This run uses the ASAP7 PDK with modified .lib files. The gates' delay, capacitance and power values were changed, so the results differ from those of the original ASAP7. The other PDK files (.lef, .gds, wire RC) are unchanged.

==> src/rtl/cart_sdram_arb.sv <==
`timescale 1ns/1ps
`default_nettype none
// ============================================================================
// Module   : cart_sdram_arb
// Purpose  : Shares one SDRAM command port between ROM-download writes (via a
//            small FIFO) and cartridge byte reads. Macro CART_RD_CACHE_EN adds
//            a single-entry read cache.
// Revision : 1.0 - initial release
// ============================================================================
module cart_sdram_arb #(
  parameter int SD_LAT     = 4,
  parameter int FIFO_DEPTH = 4
) (
  input  logic        clk_sys,
  input  logic        res_n,
  input  logic        dl_active,
  input  logic        dl_wr,
  input  logic [24:0] dl_addr,
  input  logic [7:0]  dl_data,
  input  logic        cart_rd,
  input  logic [14:0] cart_addr,
  output logic [7:0]  cart_do,
  output logic        cart_valid,
  input  logic        sd_ready,
  output logic [24:0] sd_addr,
  output logic [15:0] sd_din,
  output logic        sd_we,
  output logic        sd_rd,
  input  logic [15:0] sd_dout,
  output logic        dl_ovf
);
  localparam int AW = $clog2(FIFO_DEPTH);
  localparam int CW = AW + 1;

  typedef enum logic [1:0] {IDLE = 2'd0, WR = 2'd1, RD = 2'd2, WAIT = 2'd3} state_t;

  state_t        state_q, state_d;
  logic [1:0]    sync_q;
  logic          rst_ok;
  logic [3:0]    cnt_q, cnt_d;
  logic          rd_op_q, rd_op_d;
  logic          rd_done_q, rd_done_d;
  logic          sd_we_q, sd_we_d, sd_rd_q, sd_rd_d;
  logic [24:0]   sd_addr_q, sd_addr_d;
  logic [15:0]   sd_din_q, sd_din_d;
  logic [7:0]    cart_do_q, cart_do_d;
  logic          cart_valid_q, cart_valid_d;
  logic          pending_q, pending_d;
  logic [14:0]   rd_addr_q, rd_addr_d;
  logic          cart_rd_q, dl_active_q;
  logic [14:0]   cart_addr_q;
  logic          dl_ovf_q, dl_ovf_d;
  logic [32:0]   fifo_mem_q [FIFO_DEPTH];
  logic [AW-1:0] wr_ptr_q, wr_ptr_d, rd_ptr_q, rd_ptr_d;
  logic [CW-1:0] count_q, count_d;
  logic          fifo_empty, fifo_full, push, pop;
  logic          req, hit, miss_req, dl_rise, dispatch_ok, rd_issue;
  logic [32:0]   head;
  logic          unused_dout;

  assign rst_ok      = sync_q[1];
  assign req         = cart_rd && (!cart_rd_q || (cart_addr != cart_addr_q));
  assign miss_req    = req && !hit;
  assign dl_rise     = dl_active && !dl_active_q;
  assign fifo_empty  = (count_q == '0);
  assign fifo_full   = (count_q == CW'(FIFO_DEPTH));
  assign head        = fifo_mem_q[rd_ptr_q];
  assign unused_dout = ^sd_dout[15:8];

`ifdef CART_RD_CACHE_EN
  logic        cache_vld_q, cache_vld_d;
  logic [14:0] cache_addr_q, cache_addr_d;

  // A hit only while nothing is in flight, so cart_do still holds the cached byte.
  assign hit = req && cache_vld_q && (cart_addr == cache_addr_q) &&
               (state_q == IDLE) && !pending_q && !dl_active;

  always_comb begin
    cache_vld_d  = cache_vld_q;
    cache_addr_d = cache_addr_q;
    if ((state_q == WAIT) && (cnt_q == 4'd0) && rd_op_q) begin
      cache_vld_d  = 1'b1;
      cache_addr_d = sd_addr_q[14:0];
    end
    if (dl_rise) cache_vld_d = 1'b0;
  end

  always_ff @(posedge clk_sys or negedge res_n) begin
    if (!res_n) begin
      cache_vld_q  <= 1'b0;
      cache_addr_q <= '0;
    end else begin
      cache_vld_q  <= cache_vld_d;
      cache_addr_q <= cache_addr_d;
    end
  end
`else
  assign hit = 1'b0;
`endif

  // The final WAIT cycle dispatches like IDLE so back-to-back commands are SD_LAT apart.
  always_comb begin
    state_d     = state_q;
    cnt_d       = cnt_q;
    rd_op_d     = rd_op_q;
    rd_done_d   = 1'b0;
    sd_we_d     = 1'b0;
    sd_rd_d     = 1'b0;
    sd_addr_d   = sd_addr_q;
    sd_din_d    = sd_din_q;
    cart_do_d   = cart_do_q;
    pop         = 1'b0;
    rd_issue    = 1'b0;
    dispatch_ok = 1'b0;
    case (state_q)
      IDLE: dispatch_ok = 1'b1;
      WR, RD: begin
        state_d = WAIT;
        cnt_d   = 4'(SD_LAT - 2);
      end
      WAIT: begin
        if (cnt_q != 4'd0) begin
          cnt_d = cnt_q - 4'd1;
        end else begin
          state_d     = IDLE;
          dispatch_ok = 1'b1;
          if (rd_op_q) begin
            cart_do_d = sd_dout[7:0];
            rd_done_d = !(pending_q || miss_req);
          end
        end
      end
      default: state_d = IDLE;
    endcase
    if (dispatch_ok && rst_ok && sd_ready) begin
      if (!fifo_empty) begin
        pop       = 1'b1;
        state_d   = WR;
        sd_we_d   = 1'b1;
        sd_addr_d = head[32:8];
        sd_din_d  = {head[7:0], head[7:0]};
        rd_op_d   = 1'b0;
      end else if (!dl_active && (pending_q || miss_req)) begin
        rd_issue  = 1'b1;
        state_d   = RD;
        sd_rd_d   = 1'b1;
        sd_addr_d = {10'b0, (miss_req ? cart_addr : rd_addr_q)};
        rd_op_d   = 1'b1;
      end
    end
  end

  always_comb begin
    pending_d    = pending_q;
    rd_addr_d    = rd_addr_q;
    cart_valid_d = cart_valid_q;
    if (miss_req) begin
      pending_d = 1'b1;
      rd_addr_d = cart_addr;
    end
    if (rd_issue) pending_d = 1'b0;
    if (rd_done_q || hit) cart_valid_d = 1'b1;
    if (miss_req || dl_rise) cart_valid_d = 1'b0;
  end

  always_comb begin
    push     = dl_wr && (!fifo_full || pop);
    dl_ovf_d = dl_ovf_q || (dl_wr && !push);
    wr_ptr_d = push ? (wr_ptr_q + 1'b1) : wr_ptr_q;
    rd_ptr_d = pop  ? (rd_ptr_q + 1'b1) : rd_ptr_q;
    case ({push, pop})
      2'b10:   count_d = count_q + 1'b1;
      2'b01:   count_d = count_q - 1'b1;
      default: count_d = count_q;
    endcase
  end

  always_ff @(posedge clk_sys) begin
    if (push) fifo_mem_q[wr_ptr_q] <= {dl_addr, dl_data};
  end

  always_ff @(posedge clk_sys or negedge res_n) begin
    if (!res_n) begin
      sync_q       <= '0;
      state_q      <= IDLE;
      cnt_q        <= '0;
      rd_op_q      <= 1'b0;
      rd_done_q    <= 1'b0;
      sd_we_q      <= 1'b0;
      sd_rd_q      <= 1'b0;
      sd_addr_q    <= '0;
      sd_din_q     <= '0;
      cart_do_q    <= '0;
      cart_valid_q <= 1'b0;
      pending_q    <= 1'b0;
      rd_addr_q    <= '0;
      cart_rd_q    <= 1'b0;
      cart_addr_q  <= '0;
      dl_active_q  <= 1'b0;
      dl_ovf_q     <= 1'b0;
      wr_ptr_q     <= '0;
      rd_ptr_q     <= '0;
      count_q      <= '0;
    end else begin
      sync_q       <= {sync_q[0], 1'b1};
      state_q      <= state_d;
      cnt_q        <= cnt_d;
      rd_op_q      <= rd_op_d;
      rd_done_q    <= rd_done_d;
      sd_we_q      <= sd_we_d;
      sd_rd_q      <= sd_rd_d;
      sd_addr_q    <= sd_addr_d;
      sd_din_q     <= sd_din_d;
      cart_do_q    <= cart_do_d;
      cart_valid_q <= cart_valid_d;
      pending_q    <= pending_d;
      rd_addr_q    <= rd_addr_d;
      cart_rd_q    <= cart_rd;
      cart_addr_q  <= cart_addr;
      dl_active_q  <= dl_active;
      dl_ovf_q     <= dl_ovf_d;
      wr_ptr_q     <= wr_ptr_d;
      rd_ptr_q     <= rd_ptr_d;
      count_q      <= count_d;
    end
  end

  assign cart_do    = cart_do_q;
  assign cart_valid = cart_valid_q;
  assign sd_addr    = sd_addr_q;
  assign sd_din     = sd_din_q;
  assign sd_we      = sd_we_q;
  assign sd_rd      = sd_rd_q;
  assign dl_ovf     = dl_ovf_q;

endmodule
`default_nettype wire
==> config.mk <==
export PLATFORM = asap7
export DESIGN_NAME = cart_sdram_arb
export DESIGN_NICKNAME = d
export VERILOG_FILES = /design/src/rtl/cart_sdram_arb.sv
export SDC_FILE = /design/constraint.sdc
export NUM_CORES = 1
export LEC_CHECK = 0
export BC_NLDM_LIB_FILES = /design/modified/asap7sc7p5t_AO_RVT_FF_nldm_211120.lib /design/modified/asap7sc7p5t_INVBUF_RVT_FF_nldm_220122.lib /design/modified/asap7sc7p5t_OA_RVT_FF_nldm_211120.lib /design/modified/asap7sc7p5t_SIMPLE_RVT_FF_nldm_211120.lib /design/modified/asap7sc7p5t_SEQ_RVT_FF_nldm_220123.lib
export CORE_UTILIZATION = 40
export CORNER = BC
export CTS_BUF_LIST = BUFx4_ASAP7_75t_R
export CTS_CLUSTER_DIAMETER = 10
export CTS_CLUSTER_SIZE = 16
export DETAILED_ROUTE_END_ITERATION = 8
export DONT_BUFFER_PORTS = 1
export PLACE_DENSITY_LB_ADDON = 0.1
export SYNTH_ARGS = -nofsm -noshare
export SYNTH_HDL_FRONTEND = slang
export SYNTH_SLANG_ARGS = --single-unit
==> constraint.sdc <==
# times in ps, capacitances in fF
create_clock -name clk_sys -period 335 [get_ports clk_sys]
set_clock_uncertainty 10 [all_clocks]
set_input_delay 33.5 -clock clk_sys [delete_from_list [all_inputs] [get_ports clk_sys]]
set_output_delay 33.5 -clock clk_sys [all_outputs]
set_load 5 [all_outputs]
==> asap7_excerpts/config.mk <==
# From asap7/config.mk (excerpt)
# The design's config.mk overrides what is set with ?=.
export DONT_USE_CELLS          = *x1p*_ASAP7* *xp*_ASAP7*
export DONT_USE_CELLS          += SDF* ICG*
export MIN_ROUTING_LAYER       ?= M2
export MIN_CLK_ROUTING_LAYER   ?= M4
export MAX_ROUTING_LAYER       ?= M7
==> asap7_excerpts/tech.lef <==
# From asap7/lef/asap7_tech_1x_201209.lef (excerpt)
LAYER M1
  TYPE ROUTING ;
  DIRECTION VERTICAL ;
  PITCH 0.036 ;
  WIDTH 0.018 ;
END M1
LAYER M2
  TYPE ROUTING ;
  DIRECTION HORIZONTAL ;
  WIDTH 0.018 ;
  PITCH 0.045 0.036 ;
END M2
LAYER M3
  TYPE ROUTING ;
  DIRECTION VERTICAL ;
  PITCH 0.036 ;
  WIDTH 0.018 ;
END M3
LAYER M4
  TYPE ROUTING ;
  DIRECTION HORIZONTAL ;
  PITCH 0.048 ;
  WIDTH 0.024 ;
END M4
LAYER M5
  TYPE ROUTING ;
  DIRECTION VERTICAL ;
  PITCH 0.048 ;
  WIDTH 0.024 ;
END M5
LAYER M6
  TYPE ROUTING ;
  DIRECTION HORIZONTAL ;
  PITCH 0.064 ;
  WIDTH 0.032 ;
END M6
LAYER M7
  TYPE ROUTING ;
  DIRECTION VERTICAL ;
  PITCH 0.064 ;
  WIDTH 0.032 ;
  TYPE ROUTING ;
  DIRECTION VERTICAL ;
END M7
# From asap7/lef/asap7sc7p5t_28_R_1x_220121a.lef (excerpt)
SITE asap7sc7p5t
  CLASS CORE ;
  SIZE 0.054 BY 0.270 ;
END asap7sc7p5t
==> asap7_excerpts/setRC.tcl <==
# From asap7/setRC.tcl (excerpt)
# Resistance in kohm and capacitance in fF, per um of wire. Final timing uses extracted values instead.
set_layer_rc -layer M2 -resistance 4.62311E-02 -capacitance 1.84542E-01
set_layer_rc -layer M3 -resistance 3.63251E-02 -capacitance 1.53955E-01
set_layer_rc -layer M4 -resistance 2.03083E-02 -capacitance 1.89434E-01
set_layer_rc -layer M5 -resistance 1.93005E-02 -capacitance 1.71593E-01
set_layer_rc -layer M6 -resistance 1.18619E-02 -capacitance 1.76146E-01
set_layer_rc -layer M7 -resistance 1.25311E-02 -capacitance 1.47030E-01
set_wire_rc -signal -resistance 3.23151E-02 -capacitance 1.73323E-01
set_wire_rc -clock -resistance 5.13971E-02 -capacitance 1.44549E-01
==> asap7_excerpts/modified/cells.lib <==
/* modified .lib: these are not the original PDK's values */
/* An excerpt, not the whole library; the values are the modified ones that the flow read. Cells:
   for some kinds of gate, the type with the most instances after synthesis of the first run. Some
   cells of the worst setup path after synthesis of the first run are included. Some of that path's
   arcs have their delay table, with only the index points near the path's slews and loads. Where
   several tables fit an arc's edges, the slowest sets its delay; tables that set no delay on this
   path are left out. Further tables are examples, with their first few index points only. Units and
   nominal conditions, the same in each file, are given once. Other cells, attributes and tables are
   omitted. */
/* /design/modified/asap7sc7p5t_AO_RVT_FF_nldm_211120.lib (modified) */
library (asap7sc7p5t_AO_RVT_FF_nldm_211120) {
  delay_model : table_lookup;
  capacitive_load_unit (1,ff);
  leakage_power_unit : "1pW";
  time_unit : "1ps";
  voltage_unit : "1V";
  nom_voltage : 0.77;
  lu_table_template (delay_template_7x7_x1) {
    variable_1 : input_net_transition;
    variable_2 : total_output_net_capacitance;
  }
  cell (AO21x1_ASAP7_75t_R) {
    area : 0.08748;
    leakage_power () {
      value : 129.584;
    }
    pin (Y) {
      direction : output;
      function : "(A1 * A2) + (B)";
      max_capacitance : 46.08;
      timing () {
        related_pin : "A1";
        timing_sense : positive_unate;
        timing_type : combinational;
        cell_rise (delay_template_7x7_x1) {
          index_1 ("5, 10, 20");
          index_2 ("0.72, 1.44, 2.88");
          values ( \
            "14.7666, 17.4907, 22.37", \
            "15.818, 18.5466, 23.4194", \
            "17.5589, 20.3374, 25.262" \
          );
        }
      }
    }
    pin (A1) {
      direction : input;
      capacitance : 0.700609;
    }
    pin (A2) {
      direction : input;
      capacitance : 0.716615;
    }
    pin (B) {
      direction : input;
      capacitance : 0.716943;
    }
  }
}
/* /design/modified/asap7sc7p5t_INVBUF_RVT_FF_nldm_220122.lib (modified) */
library (asap7sc7p5t_INVBUF_RVT_FF_nldm_211120) {
  lu_table_template (delay_template_7x7_x1) {
    variable_1 : input_net_transition;
    variable_2 : total_output_net_capacitance;
  }
  cell (BUFx2_ASAP7_75t_R) {
    area : 0.0729;
    leakage_power () {
      value : 79.1505;
    }
    pin (Y) {
      direction : output;
      function : "A";
      max_capacitance : 92.16;
    }
    pin (A) {
      direction : input;
      capacitance : 0.744384;
    }
  }
  cell (BUFx6f_ASAP7_75t_R) {
    area : 0.1458;
    pin (Y) {
      direction : output;
      function : "A";
      max_capacitance : 184.32;
      timing () {
        related_pin : "A";
        timing_sense : positive_unate;
        timing_type : combinational;
        cell_rise (delay_template_7x7_x1) {
          index_1 ("10, 20, 40");
          index_2 ("5.76, 11.52, 23.04");
          values ( \
            "14.1564, 17.0102, 22.2953", \
            "16.6601, 19.5262, 24.8434", \
            "20.1108, 23.0487, 28.364" \
          );
        }
      }
    }
    pin (A) {
      direction : input;
      capacitance : 1.71978;
    }
  }
  cell (INVx1_ASAP7_75t_R) {
    area : 0.04374;
    leakage_power () {
      value : 49.2505;
    }
    pin (Y) {
      direction : output;
      function : "!A";
      max_capacitance : 46.08;
      timing () {
        related_pin : "A";
        timing_sense : negative_unate;
        timing_type : combinational;
        cell_rise (delay_template_7x7_x1) {
          index_1 ("5, 10, 20");
          index_2 ("0.72, 1.44, 2.88");
          values ( \
            "4.68473, 6.46604, 9.95413", \
            "6.01789, 7.98289, 11.4553", \
            "7.90457, 10.5147, 14.6276" \
          );
        }
      }
    }
    pin (A) {
      direction : input;
      capacitance : 0.670042;
    }
  }
}
/* /design/modified/asap7sc7p5t_OA_RVT_FF_nldm_211120.lib (modified) */
library (asap7sc7p5t_OA_RVT_FF_nldm_211120) {
  lu_table_template (delay_template_7x7_x1) {
    variable_1 : input_net_transition;
    variable_2 : total_output_net_capacitance;
  }
  cell (OA21x2_ASAP7_75t_R) {
    area : 0.10206;
    leakage_power () {
      value : 189.429;
    }
    pin (Y) {
      direction : output;
      function : "(A1 * B) + (A2 * B)";
      max_capacitance : 92.16;
    }
    pin (A1) {
      direction : input;
      capacitance : 0.748212;
    }
    pin (A2) {
      direction : input;
      capacitance : 0.784673;
    }
    pin (B) {
      direction : input;
      capacitance : 0.769948;
    }
  }
  cell (OA31x2_ASAP7_75t_R) {
    area : 0.2187;
    pin (Y) {
      direction : output;
      function : "(A1 * B1) + (A2 * B1) + (A3 * B1)";
      max_capacitance : 92.16;
      timing () {
        related_pin : "A2";
        timing_sense : positive_unate;
        timing_type : combinational;
        cell_rise (delay_template_7x7_x1) {
          index_1 ("5, 10, 20");
          index_2 ("5.76, 11.52");
          values ( \
            "21.4286, 27.9518", \
            "22.4668, 28.9829", \
            "24.8016, 31.323" \
          );
        }
      }
    }
    pin (A1) {
      direction : input;
      capacitance : 1.182;
    }
    pin (A2) {
      direction : input;
      capacitance : 1.18721;
    }
    pin (A3) {
      direction : input;
      capacitance : 1.40201;
    }
    pin (B1) {
      direction : input;
      capacitance : 0.672958;
    }
  }
  cell (OAI21x1_ASAP7_75t_R) {
    area : 0.11664;
    pin (Y) {
      direction : output;
      function : "(!A1 * !A2) + (!B)";
      max_capacitance : 46.08;
      timing () {
        related_pin : "B";
        timing_sense : negative_unate;
        timing_type : combinational;
        when : "(!A1 * A2)";
        cell_rise (delay_template_7x7_x1) {
          index_1 ("10, 20");
          index_2 ("0.72, 1.44");
          values ( \
            "4.61629, 5.662", \
            "6.00737, 7.42971" \
          );
        }
      }
    }
    pin (A1) {
      direction : input;
      capacitance : 1.49944;
    }
    pin (A2) {
      direction : input;
      capacitance : 1.30549;
    }
    pin (B) {
      direction : input;
      capacitance : 1.66846;
    }
  }
}
/* /design/modified/asap7sc7p5t_SIMPLE_RVT_FF_nldm_211120.lib (modified) */
library (asap7sc7p5t_SIMPLE_RVT_FF_nldm_250407) {
  lu_table_template (delay_template_7x7) {
    variable_1 : input_net_transition;
    variable_2 : total_output_net_capacitance;
  }
  power_lut_template (power_template_7x7) {
    variable_1 : input_transition_time;
    variable_2 : total_output_net_capacitance;
  }
  cell (AND2x2_ASAP7_75t_R) {
    area : 0.08748;
    cell_leakage_power : 95.959;
    leakage_power () {
      value : 95.959;
    }
    pin (Y) {
      direction : output;
      function : "(A * B)";
      max_capacitance : 92.16;
    }
    pin (A) {
      direction : input;
      capacitance : 0.542906;
    }
    pin (B) {
      direction : input;
      capacitance : 0.553931;
    }
  }
  cell (AND3x2_ASAP7_75t_R) {
    area : 0.10206;
    pin (Y) {
      direction : output;
      function : "(A * B * C)";
      max_capacitance : 92.16;
      timing () {
        related_pin : "C";
        timing_sense : positive_unate;
        timing_type : combinational;
        cell_rise (delay_template_7x7) {
          index_1 ("10, 20, 40");
          index_2 ("2.88, 5.76");
          values ( \
            "30.8497, 36.9755", \
            "32.4614, 38.5767", \
            "35.0682, 41.2908" \
          );
        }
      }
    }
    pin (A) {
      direction : input;
      capacitance : 0.627961;
    }
    pin (B) {
      direction : input;
      capacitance : 0.587842;
    }
    pin (C) {
      direction : input;
      capacitance : 0.619697;
    }
  }
  cell (AND3x4_ASAP7_75t_R) {
    area : 0.20412;
    pin (Y) {
      direction : output;
      function : "(A * B * C)";
      max_capacitance : 184.32;
      timing () {
        related_pin : "A";
        timing_sense : positive_unate;
        timing_type : combinational;
        cell_rise (delay_template_7x7) {
          index_1 ("20, 40");
          index_2 ("2.88, 5.76");
          values ( \
            "29.0353, 32.7386", \
            "34.0791, 37.8612" \
          );
        }
      }
    }
    pin (A) {
      direction : input;
      capacitance : 1.04185;
    }
    pin (B) {
      direction : input;
      capacitance : 0.999082;
    }
    pin (C) {
      direction : input;
      capacitance : 1.03314;
    }
  }
  cell (NAND2x1_ASAP7_75t_R) {
    area : 0.08748;
    cell_leakage_power : 124.139;
    leakage_power () {
      value : 124.139;
    }
    pin (Y) {
      direction : output;
      function : "(!A) + (!B)";
      max_capacitance : 46.08;
      timing () {
        related_pin : "B";
        timing_sense : negative_unate;
        timing_type : combinational;
        cell_fall (delay_template_7x7) {
          index_1 ("20, 40");
          index_2 ("1.44, 2.88");
          values ( \
            "10.1578, 14.1003", \
            "12.5235, 17.7383" \
          );
        }
      }
      internal_power () {
        related_pin : "B";
        rise_power (power_template_7x7) {
          index_1 ("5, 10");
          index_2 ("0.72, 1.44, 2.88");
          values ( \
            "0.176115, 0.19255, 0.207588", \
            "0.160627, 0.174886, 0.191472" \
          );
        }
      }
    }
    pin (A) {
      direction : input;
      capacitance : 0.960292;
    }
    pin (B) {
      direction : input;
      capacitance : 0.961689;
    }
  }
  cell (NOR2x1_ASAP7_75t_R) {
    area : 0.08748;
    cell_leakage_power : 48.1665;
    leakage_power () {
      value : 48.1665;
    }
    pin (Y) {
      direction : output;
      function : "(!A * !B)";
      max_capacitance : 46.08;
      timing () {
        related_pin : "A";
        timing_sense : negative_unate;
        timing_type : combinational;
        cell_rise (delay_template_7x7) {
          index_1 ("5, 10");
          index_2 ("0.72, 1.44, 2.88");
          values ( \
            "8.23732, 10.5307, 15.0163", \
            "9.71692, 12.0835, 16.5916" \
          );
        }
      }
      internal_power () {
        related_pin : "B";
        rise_power (power_template_7x7) {
          index_1 ("5, 10");
          index_2 ("0.72, 1.44");
          values ( \
            "0.384633, 0.393522", \
            "0.37475, 0.382122" \
          );
        }
      }
    }
    pin (A) {
      direction : input;
      capacitance : 0.91513;
    }
    pin (B) {
      direction : input;
      capacitance : 0.92752;
    }
  }
  cell (OR3x1_ASAP7_75t_R) {
    area : 0.08748;
    cell_leakage_power : 101.929;
    leakage_power () {
      value : 101.929;
    }
    pin (Y) {
      direction : output;
      function : "(A) + (B) + (C)";
      max_capacitance : 46.08;
      timing () {
        related_pin : "A";
        timing_sense : positive_unate;
        timing_type : combinational;
        cell_rise (delay_template_7x7) {
          index_1 ("5, 10");
          index_2 ("0.72, 1.44");
          values ( \
            "7.88857, 9.53222", \
            "8.99984, 10.6456" \
          );
        }
      }
    }
    pin (A) {
      direction : input;
      capacitance : 0.666769;
    }
    pin (B) {
      direction : input;
      capacitance : 0.625451;
    }
    pin (C) {
      direction : input;
      capacitance : 0.659193;
    }
  }
  cell (TIEHIx1_ASAP7_75t_R) {
    area : 0.04374;
    cell_leakage_power : 1.02052;
    leakage_power () {
      value : 1.02052;
    }
    pin (H) {
      direction : output;
      function : "1";
    }
  }
  cell (XNOR2x2_ASAP7_75t_R) {
    area : 0.16038;
    cell_leakage_power : 155.909;
    leakage_power () {
      value : 155.909;
    }
    pin (Y) {
      direction : output;
      function : "(A * B) + (!A * !B)";
      max_capacitance : 92.16;
      timing () {
        related_pin : "A";
        timing_sense : non_unate;
        timing_type : combinational;
        cell_rise (delay_template_7x7) {
          index_1 ("5, 10");
          index_2 ("1.44, 2.88, 5.76");
          values ( \
            "21.5647, 23.9228, 28.1564", \
            "22.7663, 25.13, 29.3594" \
          );
        }
      }
    }
    pin (A) {
      direction : input;
      capacitance : 1.22293;
    }
    pin (B) {
      direction : input;
      capacitance : 1.1462;
    }
  }
}
/* /design/modified/asap7sc7p5t_SEQ_RVT_FF_nldm_220123.lib (modified) */
library (asap7sc7p5t_SEQ_RVT_FF_nldm_220123) {
  lu_table_template (delay_template_7x7) {
    variable_1 : input_net_transition;
    variable_2 : total_output_net_capacitance;
  }
  power_lut_template (passive_power_template_7x1) {
    variable_1 : input_transition_time;
  }
  cell (DFFASRHQNx1_ASAP7_75t_R) {
    area : 0.37908;
    pin (QN) {
      direction : output;
      function : "IQN";
      max_capacitance : 46.08;
      timing () {
        related_pin : "CLK";
        timing_sense : non_unate;
        timing_type : rising_edge;
        cell_rise (delay_template_7x7) {
          index_1 ("5, 10");
          index_2 ("2.88, 5.76");
          values ( \
            "36.5813, 44.2269", \
            "37.7884, 45.4324" \
          );
        }
      }
    }
    pin (CLK) {
      direction : input;
      capacitance : 0.417616;
    }
    pin (D) {
      direction : input;
      capacitance : 0.517446;
    }
    pin (RESETN) {
      direction : input;
      capacitance : 0.666414;
    }
    pin (SETN) {
      direction : input;
      capacitance : 0.966502;
    }
    ff (IQN,IQNN) {
      clear : "!SETN";
      clocked_on : "CLK";
      next_state : "!D";
      preset : "!RESETN";
    }
  }
  cell (DFFHQNx1_ASAP7_75t_R) {
    area : 0.2916;
    leakage_power () {
      value : 123.572;
    }
    pin (QN) {
      direction : output;
      function : "IQN";
      max_capacitance : 46.08;
    }
    pin (CLK) {
      direction : input;
      capacitance : 0.433268;
      internal_power () {
        when : "(!D * !QN)";
        fall_power (passive_power_template_7x1) {
          index_1 ("5, 10, 20");
          values ( \
            "0.671543, 0.666122, 0.661298" \
          );
        }
      }
    }
    pin (D) {
      direction : input;
      capacitance : 0.51572;
    }
    ff (IQN,IQNN) {
      clocked_on : "CLK";
      next_state : "!D";
    }
  }
}
Results with the modified .lib:
# == The excerpt's cells in the synthesized netlist of the first run ==
# synth_cell_usage
cell,count,area_um2
DFFHQNx1,132,38.491
NAND2x1,127,11.110
INVx1,100,4.374
DFFASRHQNx1,95,36.013
NOR2x1,90,7.873
AO21x1,87,7.611
OA21x2,73,7.450
BUFx2,53,3.864
AND2x2,46,4.024
OAI21x1,31,3.616
OR3x1,31,2.712
XNOR2x2,19,3.047
BUFx6f,8,1.166
AND3x4,2,0.408
OA31x2,1,0.219
AND3x2,1,0.102
TIEHIx1,1,0.044
other types (20),183,21.272
total,1080,153.396

# == Slew, load and delay along the worst setup path after synthesis of the first run ==
# Ideal clock, no wire load.
# synth_launch
path_type,register -> register
launch_clk_at_ps,0.0
# synth_arcs
cell,pins,edges,in_slew_ps,fanout,load_cap_fF,cell_delay_ps
DFFASRHQNx1,CLK -> QN,rise -> rise,0.0,5,4.00,38.3
AND3x4,A -> Y,rise -> rise,26.7,2,2.28,29.9
AND5x2,E -> Y,rise -> rise,12.2,2,2.47,40.1
OA31x2,A2 -> Y,rise -> rise,19.6,8,7.23,26.4
AND3x2,C -> Y,rise -> rise,21.2,3,3.51,34.0
BUFx6f,A -> Y,rise -> rise,21.2,10,10.83,19.4
BUFx3,A -> Y,rise -> rise,14.2,10,10.98,23.1
NAND2x1,B -> Y,rise -> fall,24.4,1,1.67,11.4
OAI21x1,B -> Y,fall -> rise,14.8,1,0.52,4.9
# synth_capture
arrival_time_ps,227.5
t_required_ps,312.8
path_slack_ps,85.3

Results with the modified .lib:
==> results of run 1 <==
[cells in the final DEF, fill, tap and decap left out, types with 15 or more instances in the layout]
cell type	n
AO21x1_ASAP7_75t_R	87
AND2x2_ASAP7_75t_R	46
AND4x1_ASAP7_75t_R	26
OR3x1_ASAP7_75t_R	31
TIEHIx1_ASAP7_75t_R	96
OA211x2_ASAP7_75t_R	53
BUFx4_ASAP7_75t_R	19
OAI21x1_ASAP7_75t_R	31
XNOR2x2_ASAP7_75t_R	19
NOR2x1_ASAP7_75t_R	90
BUFx2_ASAP7_75t_R	350
DFFHQNx1_ASAP7_75t_R	132
DFFASRHQNx1_ASAP7_75t_R	95
INVx1_ASAP7_75t_R	111
NAND2x1_ASAP7_75t_R	127
OA21x2_ASAP7_75t_R	73
BUFx3_ASAP7_75t_R	15
OR2x2_ASAP7_75t_R	15
[what timing repair did]
action / in CTS / in global routing
hold buffers: 261 / 91
setup buffers: 0 / 0
hold endpoints to repair: 295 / 42
[sequential cells by signal, summed over array words and instances (netlist names), 2 cells and up]
signal,cells
fifo_mem_q,132
sd_addr,25
cart_addr_q,15
rd_addr_q,15
cart_do,8
sd_din,8
cnt_q,4
count_q,3
rd_ptr_q,2
state_q,2
sync_q,2
wr_ptr_q,2
[power breakdown]
group | leakage [uW] | switching [uW] | internal [uW] | total, uW
registers | 0.0254 | 309 | 1580 | 1890
logic | 0.0911 | 1200 | 860 | 2060
clock network | 0.00178 | 305 | 77.3 | 382
[logic make-up (layout without fill, tap and decap cells)]
logic type / after synthesis / in the layout
and+or+nand+nor: 362 / 362
other: 1 / 96
DFF: 227 / 227
xor gates and xnor gates: 33 / 33
buffers and inverters: 176 / 508
AOI/OAI and AO/OA: 281 / 281
[Yosys cell counts (all sizes together)]
cell | instances | area [sq um]
AO211 | 1 | 0.2333
AOI22 | 1 | 0.1458
AND2 | 46 | 4.024
BUF | 75 | 6.430
INV | 101 | 4.432
NOR2 | 90 | 7.873
OR2 | 15 | 1.312
XOR2 | 14 | 2.245
AND4 | 26 | 2.654
AND5 | 1 | 0.2916
OR4 | 6 | 0.6124
XNOR2 | 19 | 3.047
AO31 | 1 | 0.2333
AO221 | 4 | 0.5832
OR3 | 40 | 3.630
AND3 | 9 | 1.035
OA211 | 53 | 6.182
DFFHQN | 132 | 38.49
OA31 | 1 | 0.2187
TIEHI | 1 | 0.04374
AOI21 | 6 | 0.6998
OA21 | 73 | 7.450
OAI22 | 10 | 1.458
NAND3 | 2 | 0.3208
OAI21 | 31 | 3.616
NAND2 | 127 | 11.11
AOI211 | 1 | 0.1750
DFFASRHQN | 95 | 36.01
AO21 | 99 | 8.835
[area by class of cell]
| cell class | instances | share of cell area [%] |
|---|---|---|
| Clock inverter | 13 | 0.4610 |
| Tap cell | 144 | 2.250 |
| Sequential cell | 227 | 39.93 |
| Tie cell | 96 | 2.250 |
| Timing Repair Buffer | 375 | 15.19 |
| Clock buffer | 19 | 1.039 |
| Inverter | 101 | 2.375 |
| Multi-Input combinational cell | 676 | 36.51 |
[critical path, cell delays in order (launching register included)]
cell                     delay (ps)
DFFASRHQNx1_ASAP7_75t_R          42
NOR2x1_ASAP7_75t_R               28
AO31x2_ASAP7_75t_R               37
AND4x1_ASAP7_75t_R               32
AO211x2_ASAP7_75t_R              58
BUFx3_ASAP7_75t_R                29
OA211x2_ASAP7_75t_R              16
OR3x2_ASAP7_75t_R                 9
[final timing paths]
kind / startpoint / to / slack, ps / cells after the start
setup / recovery: state_q[1]$_DFF_PN0_ / sd_addr[9]$_DFFE_PN0P_ / 46 / 7
hold / removal: res_n / sd_addr[9]$_DFFE_PN0P_ / 2 / 4
setup reg to reg: state_q[1]$_DFF_PN0_ / sd_addr[9]$_DFFE_PN0P_ / 46 / 7
hold reg to reg: sync_q[0]$_DFF_PN0_ / sync_q[1]$_DFF_PN0_ / 15 / 1
max in group asynchronous: res_n / sync_q[1]$_DFF_PN0_ / 258 / 4
min in group clk_sys: cart_rd / rd_addr_q[1]$_DFF_PN0_ / 3 / 4
[stage by stage]
| step | std cells | power [uW] | setup slack [ps] | cell area (sq um) |
|---|---|---|---|---|
| floorplan | 1175 | 3622 | 85.32 | 157.6 |
| global placement | 1267 | 3768 | 53.47 | 157.9 |
| detailed placement | 1267 | 3777 | 51.71 | 157.9 |
| CTS | 1560 | 4324 | 48.02 | 180.0 |
| global route | 1651 | 4526 | 35.14 | 186.6 |
| finish | 1651 | 4332 | 46.03 | 186.6 |
[routing by layer]
| layer | part of all wire, % | GRT usage (%) | vias to the layer above |
|---|---|---|---|
| M7 | 0 | 0 | - |
| M6 | 0 | 0 | 0 |
| M5 | 2.6 | 1.710 | 0 |
| M4 | 5.8 | 1.753 | 104 |
| M3 | 50 | 17.19 | 336 |
| M2 | 42 | 19.67 | 6051 |
| M1 | - | - | 4281 |
==> flow_summary.rst, run 1 <==
.. list-table::
   :header-rows: 1

   * - Metric
     - Value
   * - Drt wl/cell
     - 1.967 um
   * - Port-buffer cells
     - 0
   * - Setup violations, final
     - 0
   * - Max-cap viol count
     - 0
   * - Final sum of negative setup slack
     - 0 ps
   * - Dominant combinational cell family by area after synthesis
     - simple AND/OR/NAND/NOR gates
   * - Core outline area
     - roughly 380 sq um
   * - Worst Path Class, Setup
     - reg2reg
   * - Total wirelength of the detailed-routed design
     - between 3000 and 4000 um
   * - Final hold violations
     - 0
   * - Vias per Instance
     - 6.525
   * - Fmax
     - 3461 MHz
   * - Via count of the first global-routing pass
     - between 9000 and 10000
   * - Amount of wire on M4 after detailed routing
     - around 190 um
   * - Static Leak
     - 0.1183 uW
   * - Max-slew headroom
     - 45.51%
   * - Starting Density
     - 40.37%
   * - M3 routed wirelength
     - 1617 um
   * - Area occupied by registers
     - between 70 and 80 sq um
   * - Maximum number of pins on one net before global-route repair
     - 106
   * - Worst vdd ir
     - ~5200 uV
   * - N_diodes
     - 0
   * - M2 WL
     - 1354 um
   * - Slew Limit Fails
     - 0
   * - Total number of clock tree sinks
     - ~230
   * - Number of remaining DRC errors
     - 0
   * - Number of buffers between clock root and the deepest sink
     - 3
   * - Antenna-violating nets left
     - 0
   * - Sequential element share of the synthesized area
     - 48.57%
   * - Global-route usage over all layers
     - 8.288%
   * - Ratio of total power to cell area
     - ~23000 mW/mm^2
   * - Post-synthesis share of cell area spent on and, or, nand and nor gates
     - 21.42%
   * - Tightest Pin Transition
     - approximately 170 ps
   * - Leftover overflow at the end of global routing
     - 0
   * - Reg clk slew, reported paths
     - 22 ps
   * - Drt first-iter violations
     - 226
   * - Avg Inst Size Synth
     - about 0.14 sq um
   * - Arrival time at the worst endpoint
     - 338 ps
   * - Category of the worst setup path launch point
     - register
   * - H-tree depth reported by CTS
     - 1
   * - Synthesized-area fraction occupied by xor and xnor cells
     - under 10%
   * - Synth-to-Final Area Change
     - 21.64%
   * - Final critical delay including setup and external delays
     - 289.0 ps
   * - Final Hold Slack
     - slightly below 2 ps
   * - First-pass iteration count of the detailed router
     - 4
   * - Post-layout nets
     - 1565
   * - Number of top-level design ports
     - 123
   * - Type of the worst min-delay path
     - in2async
   * - Routed via count
     - 10770
   * - Gate Count Post-Synth
     - 1080
   * - Proportion of layout cells with a drive suffix above 1
     - between 40 and 50%
   * - Area share of fa/ha/maj cells after synthesis
     - 0%
   * - Standard-cell row count
     - 72
   * - Clock latency reported for the late side of the worst-skew pair
     - 71 ps
   * - Clock tree from TritonCTS
     - done
   * - Die height
     - 21.58 um
   * - Final Cycle Share
     - a little under nine tenths
   * - Endpoint required time on the critical path
     - 384 ps
   * - Die footprint
     - 465.8 sq um
   * - Master cell of the clock root buffer
     - BUFx4_ASAP7_75t_R
   * - Summed instance area of the synthesized netlist
     - 153.4 sq um
   * - Detailed-placement wirelength estimate
     - about 1900 um
   * - Global-route wire length before repair
     - 4984 um
   * - RSZ-0062 raised after global routing
     - no
   * - Multi-input gate area in the final layout
     - approximately 68 sq um
   * - Synthesis warning total
     - 1
   * - #FFs+latches synth
     - around 230
   * - Die span in x
     - 21.58 um
   * - Number of distinct library cell variants in the gate-level netlist after synthesis
     - 37
   * - Critical Path Sink Type
     - register
   * - Largest fanout on the critical path
     - 24
   * - Result of the run
     - finished clean
   * - Final weighted congestion in routability-driven placement
     - about 0.53
   * - Fill cell instance count of the final layout
     - 2092
   * - Inserted Clock Buffers
     - 18
   * - Synthesized-area fraction occupied by ao, oa, aoi and oai cells
     - 19.45%
   * - Core Util, Final
     - 49.10%
No activity file was read; power rests on OpenSTA's default activity.
==> inputs of run 2 (changes only) <==
Settings changed: RECOVER_POWER set to 100.
Results with the modified .lib:
==> run 2 against run 1 <==
Net effect: the run now ends with max-slew violations unresolved; via count is 0.20% lower; global-route usage did not move; hold slack better by 2.6 ps; cell count unchanged; power decreased by 0.24%; non-clock buffer count is the same; critical path type unchanged.
==> flow_summary.rst, run 2 (synthesis results as in run 1) <==
.. list-table::
   :header-rows: 1

   * - Metric
     - Value
   * - Slew Limit Fails
     - 13
   * - Register bank with the most flops
     - fifo_mem_q
   * - Global-route usage over all layers
     - 8.288%
   * - Worst vdd ir
     - between 5000 and 6000 uV
   * - Starting Density
     - 40.37%
   * - Via count of the first global-routing pass
     - 9814
   * - Max FFs per register
     - 132
   * - Total wirelength of the detailed-routed design
     - between 3000 and 4000 um
   * - Setup violations, final
     - 0
   * - RSZ-0062 raised after global routing
     - no
   * - Area occupied by registers
     - 74.50 sq um
   * - Commonest cells after routing, fill and taps aside
     - BUFx2_ASAP7_75t_R (364), DFFHQNx1_ASAP7_75t_R (132), NAND2x1_ASAP7_75t_R (127), INVx1_ASAP7_75t_R (112), TIEHIx1_ASAP7_75t_R (96)
   * - Core outline area
     - roughly 380 sq um
   * - Drt wl/cell
     - approximately 2.0 um
   * - Max-cap viol count
     - 0
   * - Slowest cell delay on critical path
     - 46 ps
   * - N_diodes
     - 0
   * - Final Cycle Share
     - 90.59%
   * - Worst path bufs/invs
     - 2
   * - Quantity of hold-fixing buffers added after cts
     - 261
   * - Die height
     - 21.58 um
   * - Tightest Pin Transition
     - 323.4 ps
   * - Post-layout nets
     - 1565
   * - Final critical delay including setup and external delays
     - 303.5 ps
   * - Final instance count without filler cells
     - roughly 1700
   * - Clock tree from TritonCTS
     - done
   * - Master cell of the clock root buffer
     - BUFx4_ASAP7_75t_R
   * - Final hold violations
     - 0
   * - Standard-cell row count
     - between 70 and 80
   * - Leftover overflow at the end of global routing
     - 0
   * - Ratio of total power to cell area
     - between 20000 and 25000 mW/mm^2
   * - Final sum of negative setup slack
     - 0 ps
   * - Pwr Total
     - 4322 uW
   * - Multi-input gate area in the final layout
     - between 60 and 70 sq um
   * - Fmax
     - 3295 MHz
   * - H-tree depth reported by CTS
     - 1
   * - Standard cell with the maximum stage delay on the critical path
     - AND5x1_ASAP7_75t_R
   * - # Post-CTS Setup Buffers
     - 0
   * - Origin of the worst min-delay path
     - cart_rd
   * - Amount of wire on M4 after detailed routing
     - 188 um
   * - Die footprint
     - 465.8 sq um
   * - Global-route wire length before repair
     - 4984 um
   * - Final weighted congestion in routability-driven placement
     - 0.5260
   * - Number of remaining DRC errors
     - 0
   * - Arrival time at the worst endpoint
     - 355 ps
   * - Cell class contributing the biggest share of worst-path delay
     - simple AND/OR/NAND/NOR gates
   * - Most common cell type on the critical path
     - BUFx2_ASAP7_75t_R
   * - Violations in the final reports
     - max-slew violations
   * - Startpoint of the worst register-to-register path
     - cnt_q[1]$_DFFE_PN0P_
   * - Type of the worst min-delay path
     - in2reg
   * - Total number of clock tree sinks
     - 227
   * - M2 WL
     - 1352 um
   * - Endpoint required time on the critical path
     - 387 ps
   * - Worst path cell trace
     - AND3x1, AND5x1, OA31x2, NAND3x2, BUFx2, NAND2x1, OA21x2, BUFx2
   * - M3 routed wirelength
     - about 1600 um
   * - Die span in x
     - 21.58 um
   * - First-pass iteration count of the detailed router
     - 4
   * - Synth-to-Final Area Change
     - 21.13%
   * - Clock latency reported for the late side of the worst-skew pair
     - just over 70 ps
   * - Number of top-level design ports
     - between 100 and 150
   * - Detailed-placement wirelength estimate
     - 1913 um
   * - Critical Path Sink Type
     - register
   * - Reg clk slew, reported paths
     - 22 ps
   * - Worst Path Class, Setup
     - reg2reg
   * - Total instance count after detailed placement
     - 1267
   * - Inserted Clock Buffers
     - 18
   * - Largest fanout on the critical path
     - 24
   * - Port-buffer cells
     - 0
   * - Antenna-violating nets left
     - 0
   * - Static Leak
     - around 0.12 uW
   * - Max-slew headroom
     - -1.075%
   * - Routed via count
     - approximately 11000
   * - Maximum number of pins on one net before global-route repair
     - 106
   * - Number of buffers between clock root and the deepest sink
     - 3
   * - Fill cell instance count of the final layout
     - 2105
   * - Proportion of layout cells with a drive suffix above 1
     - 42.60%
   * - Source of the critical timing path
     - cnt_q[1]$_DFFE_PN0P_
   * - Vias per Instance
     - 6.511
   * - Category of the worst setup path launch point
     - register
   * - Commonest non-fill, non-tap cell in the layout
     - BUFx2_ASAP7_75t_R
   * - Result of the run
     - finished, violations left
   * - Drt first-iter violations
     - 211
==> run 2: cell types whose count changed in the layout (fill, tap and decap cells not counted) <==
cell	previous run	this run
BUFx2_ASAP7_75t_R	350	364
AND5x1_ASAP7_75t_R	0	1
AND3x4_ASAP7_75t_R	2	1
AND5x2_ASAP7_75t_R	1	0
BUFx3_ASAP7_75t_R	15	5
AND3x2_ASAP7_75t_R	1	0
AND3x1_ASAP7_75t_R	6	8
INVx2_ASAP7_75t_R	2	1
INVx1_ASAP7_75t_R	111	112
BUFx8_ASAP7_75t_R	2	1
BUFx6f_ASAP7_75t_R	8	5
==> run 2: final cells by class <==
class / count / share of cell area [%]
sequential: 227 / 40.10
multi-input combinational: 676 / 36.50
timing repair buffer: 375 / 15.00
inverter: 101 / 2.378
tap: 144 / 2.260
tie: 96 / 2.260
clock buffer: 19 / 1.044
clock inverter: 13 / 0.4630
==> run 2: where the power goes <==
part | switching [uW] | internal (uW)
Clock | 305 | 77.3
Sequential | 308 | 1590
Combinational | 1190 | 852
==> run 2: final timing paths <==
check	endpoint	slack (ps)	depth (start not counted)
setup reg to reg	fifo_mem_q[3][21]$_DFFE_PP_	32	8
min in group asynchronous	sd_addr[9]$_DFFE_PN0P_	50	4
max in group asynchronous	sync_q[1]$_DFF_PN0_	191	4
hold / removal	rd_addr_q[1]$_DFF_PN0_	5	4
setup / recovery	fifo_mem_q[3][21]$_DFFE_PP_	32	8
hold reg to reg	sync_q[1]$_DFF_PN0_	15	1
==> run 2: metrics by stage <==
stage / cell area (sq um) / util, % / hold slack [ps] / setup WS [ps]
finish: 185.8 / 48.89 / 4.576 / 31.53
global route: 185.8 / 48.89 / 1.332 / 19.41
CTS: 180.0 / 47.36 / -51.42 / 48.02
detailed placement: 157.9 / 41.56 / 14.45 / 51.71
global placement: 157.9 / 41.56 / 15.02 / 53.47
floorplan: 157.6 / - / 10.15 / 85.32
==> run 2: worst reg2reg max path, stage delays in order (launching register included) <==
cell and delay, ps:
DFFASRHQNx1_ASAP7_75t_R 43, AND3x1_ASAP7_75t_R 33, AND5x1_ASAP7_75t_R 46, OA31x2_ASAP7_75t_R 30, NAND3x2_ASAP7_75t_R 35, BUFx2_ASAP7_75t_R 57, NAND2x1_ASAP7_75t_R 15, OA21x2_ASAP7_75t_R 14
BUFx2_ASAP7_75t_R 12
==> run 2: layer usage <==
metal	global-route usage (%)	vias to the layer above	part of all wire [%]
M7	0	-	0
M6	0	0	0
M5	1.710	0	2.7
M4	1.753	103	5.8
M3	17.19	332	50
M2	19.67	6034	42
M1	-	4281	-
==> inputs of run 3 (changes only) <==
Settings changed: ABC_AREA set to 1, CAP_MARGIN set to 20, TNS_END_PERCENT set to 5.
Results with the modified .lib:
==> run 3 against run 2 <==
Net effect: the run still ends with max-slew violations unresolved; clock power is essentially flat; die area grew 6.0%; synthesized cell count grew 17%; routed wire length grew 7.1%; utilization shrank 0.11 points; sequential share of layout area shrank 2.2 points; count of clock-buffer cells in the layout is the same; largest cell class unchanged; synthesized area grew 6.6%; cell area grew 5.7%; highest routed layer unchanged; hold slack lost 0.48 ps; worst setup slack lost 0.79 ps.
==> flow_summary.rst, run 3 <==
.. list-table::
   :header-rows: 1

   * - Metric
     - Value
   * - Register bank with the most flops
     - fifo_mem_q
   * - Quantity of hold-fixing buffers added after cts
     - 299
   * - Startpoint of the worst register-to-register path
     - cnt_q[1]$_DFFE_PN0P_
   * - Drt first-iter violations
     - 185
   * - Static Leak
     - approximately 0.12 uW
   * - Drt wl/cell
     - 1.898 um
   * - Commonest non-fill, non-tap cell in the layout
     - BUFx2_ASAP7_75t_R
   * - M3 routed wirelength
     - about 1700 um
   * - Cell class contributing the biggest share of worst-path delay
     - simple AND/OR/NAND/NOR gates
   * - Clock tree from TritonCTS
     - done
   * - Amount of wire on M4 after detailed routing
     - 226 um
   * - Endpoint required time on the critical path
     - 389 ps
   * - N_diodes
     - 0
   * - Inserted Clock Buffers
     - 18
   * - Number of top-level design ports
     - 123
   * - Cell taking the most area after synthesis
     - DFFHQNx1_ASAP7_75t_R
   * - Final critical delay including setup and external delays
     - 304.3 ps
   * - Fmax
     - 3287 MHz
   * - Area occupied by registers
     - about 75 sq um
   * - Detailed-placement wirelength estimate
     - 2106 um
   * - H-tree depth reported by CTS
     - 1
   * - Category of the worst setup path launch point
     - register
   * - Cells taking the most area after synthesis
     - DFFHQNx1_ASAP7_75t_R (24%), DFFASRHQNx1_ASAP7_75t_R (22%), OAI21x1_ASAP7_75t_R (16%)
   * - Max FFs per register
     - 132
   * - Worst vdd ir
     - roughly 7000 uV
   * - Port-buffer cells
     - 0
   * - Summed instance area of the synthesized netlist
     - 163.5 sq um
   * - Global-route usage over all layers
     - 8.441%
   * - Number of buffers between clock root and the deepest sink
     - 3
   * - Cell count of the worst reg-to-reg path
     - 11
   * - Vias per Instance
     - roughly 6.2
   * - Slowest cell delay on critical path
     - about 60 ps
   * - Result of the run
     - finished, violations left
   * - Routed via count
     - 11440
   * - Worst path cell trace
     - NAND2x1, INVx2, NAND2x1, OAI21x1, NAND2x1, NAND3x2, NAND2x2, BUFx3, OAI21x1, OAI21x1, BUFx2
   * - Largest fanout on the critical path
     - 40
   * - Top-area cell type share of the netlist area
     - 23.55%
   * - Reg clk slew, reported paths
     - 23 ps
   * - Synthesis warning total
     - 1
   * - Setup violations, final
     - 0
   * - Termination of the worst setup path
     - fifo_mem_q[3][5]$_DFFE_PP_
   * - Total wirelength of the detailed-routed design
     - 3477 um
   * - Final hold violations
     - 0
   * - Avg Inst Size Synth
     - 0.1295 sq um
   * - Synth Flop Type
     - DFFHQNx1_ASAP7_75t_R
   * - Proportion of layout cells with a drive suffix above 1
     - 28.03%
   * - Core outline area
     - 402.4 sq um
   * - Leftover overflow at the end of global routing
     - 0
   * - #FFs+latches synth
     - 227
   * - Clock latency reported for the late side of the worst-skew pair
     - 71 ps
   * - Global-route wire length before repair
     - approximately 5400 um
   * - Arrival time at the worst endpoint
     - 358 ps
   * - Total number of clock tree sinks
     - roughly 230
   * - Final Cycle Share
     - 90.82%
   * - Standard cell with the maximum stage delay on the critical path
     - BUFx3_ASAP7_75t_R
   * - Starting Density
     - 40.62%
   * - RSZ-0062 raised after global routing
     - no
   * - Standard-cell row count
     - 74
   * - Via count of the first global-routing pass
     - 10890
   * - # Post-CTS Setup Buffers
     - 0
   * - First-pass iteration count of the detailed router
     - 4
   * - Levels on crit path
     - 11
   * - Worst Path Class, Setup
     - reg2reg
   * - Maximum number of pins on one net before global-route repair
     - 96
   * - Core Util, Final
     - 48.79%
   * - Max-cap viol count
     - 0
   * - Post-layout nets
     - 1742
   * - Source of the critical timing path
     - cnt_q[1]$_DFFE_PN0P_
   * - Destination of the worst register-to-register timing path
     - fifo_mem_q[3][5]$_DFFE_PP_
   * - Sequential element share of the synthesized area
     - 45.58%
   * - Critical Path Sink Type
     - register
   * - Gate Count Post-Synth
     - 1262
   * - Number of remaining DRC errors
     - 0
   * - Violations in the final reports
     - max-slew violations
   * - Number of distinct library cell variants in the gate-level netlist after synthesis
     - 27
   * - Die footprint
     - 493.5 sq um
   * - Worst path bufs/invs
     - 3
   * - Die span in x
     - 22.22 um
   * - M2 WL
     - 1434 um
   * - Antenna-violating nets left
     - 0
   * - Final sum of negative setup slack
     - 0 ps
   * - Max-slew headroom
     - -1.675%
   * - Multi-input gate area in the final layout
     - roughly 70 sq um
   * - Type of the worst min-delay path
     - in2reg
   * - Final weighted congestion in routability-driven placement
     - around 0.53
   * - Master cell of the clock root buffer
     - BUFx4_ASAP7_75t_R
   * - Commonest cells after routing, fill and taps aside
     - BUFx2_ASAP7_75t_R (356), INVx1_ASAP7_75t_R (290), OAI21x1_ASAP7_75t_R (227), AO21x1_ASAP7_75t_R (159), DFFHQNx1_ASAP7_75t_R (132)
   * - Tightest Pin Transition
     - 325.4 ps
   * - Ys async rst share
     - 41.85%
   * - Die height
     - 22.22 um
   * - Setup slack at placement
     - 53.70 ps
   * - Slack of the worst reg-to-reg path
     - about 31 ps
   * - Final Worst Setup Slack
     - 30.74 ps
   * - Synth-to-Final Area Change
     - 20.11%
   * - Slew Limit Fails
     - 27
   * - Fill cell instance count of the final layout
     - 2241
   * - Ranking of synthesized cells by instance count
     - INVx1_ASAP7_75t_R (279), OAI21x1_ASAP7_75t_R (227), AO21x1_ASAP7_75t_R (159), DFFHQNx1_ASAP7_75t_R (132), NAND2x1_ASAP7_75t_R (119)
   * - Ratio of total power to cell area
     - 23470 mW/mm^2
   * - Most frequent cell after synthesis
     - INVx1_ASAP7_75t_R
==> run 3: cell count changes in the layout (fill, tap and decap cells not counted), moves of 12 or more <==
cell and delta:
NOR2x1_ASAP7_75t_R -30, AND2x2_ASAP7_75t_R -44, OR2x2_ASAP7_75t_R -13, AO21x2_ASAP7_75t_R -12
NAND3x1_ASAP7_75t_R +15, OA21x2_ASAP7_75t_R -36, INVx1_ASAP7_75t_R +178, AND4x1_ASAP7_75t_R -26
OA211x2_ASAP7_75t_R -53, XNOR2x2_ASAP7_75t_R -19, OAI21x1_ASAP7_75t_R +196, AO21x1_ASAP7_75t_R +72
OR3x1_ASAP7_75t_R -31
==> run 3: cells by family after synthesis <==
kind of cell / count (synthesis) / share of synthesized area [%]
AOI/OAI and AO/OA: 441 / 28.49
buffers and inverters: 363 / 11.51
DFF: 227 / 45.58
and+or+nand+nor: 207 / 12.14
xor gates and xnor gates: 23 / 2.257
other: 1 / 0.02676
==> run 3: per-stage QoR <==
step / total power [uW] / instance area [sq um] / hold WS [ps] / std cells
CTS: 4641 / 193.0 / -26.76 / 1779
global route: 4821 / 196.3 / 0.1129 / 1832
finish: 4609 / 196.3 / 4.092 / 1832
floorplan: 3893 / 167.6 / 10.15 / 1357
global placement: 4108 / 168.3 / 14.48 / 1448
detailed placement: 4127 / 168.3 / 14.65 / 1448
==> run 3: how the worst min path moves through the flow <==
| stage | startpoint | end | slack (ps) | depth (start not counted) |
|---|---|---|---|---|
| 3_3_place_gp | sync_q[0]$_DFF_PN0_ | sync_q[1]$_DFF_PN0_ | 14 | 1 |
| 2_1_floorplan | res_n | cart_addr_q[0]$_DFF_PN0_ | 10 | 0 |
| 3_5_place_dp | sync_q[0]$_DFF_PN0_ | sync_q[1]$_DFF_PN0_ | 15 | 1 |
| 5_1_grt | dl_addr[13] | fifo_mem_q[2][21]$_DFFE_PP_ | 0.1 | 5 |
| 4_1_cts | cart_addr[3] | cart_addr_q[3]$_DFF_PN0_ | -27 | 3 |
| 6_report | dl_addr[13] | fifo_mem_q[2][21]$_DFFE_PP_ | 4 | 5 |
==> run 3: tightest hold or removal path: stages <==
cell and delay [ps]:
BUFx2_ASAP7_75t_R 11, BUFx2_ASAP7_75t_R 13, BUFx2_ASAP7_75t_R 14, OA21x2_ASAP7_75t_R 13, BUFx2_ASAP7_75t_R 12
==> run 3: where the power goes <==
group	internal, uW	switching, uW	leakage [uW]
clock	77.6	305	0.00181
combinational	727	1710	0.0877
sequential	1560	237	0.0257
total	2360	2250	0.115
==> run 3: cell type report <==
cell class                      instances  area share (%)
Multi-Input combinational cell        671           35.71
Clock buffer                           19          0.9876
Sequential cell                       227           37.94
Tap cell                              148           2.198
Timing Repair Buffer                  375           14.35
Clock inverter                         13          0.3416
Tie cell                               96           2.139
Inverter                              283           6.334
==> run 3: metal layers <==
metal	track usage [%]	vias up	part of all wire (%)
M7	0	-	0
M4	1.807	87	6.5
M1	-	4629	-
M5	1.431	0	2.7
M2	20.10	6351	41
M3	17.67	369	50
M6	0	0	0
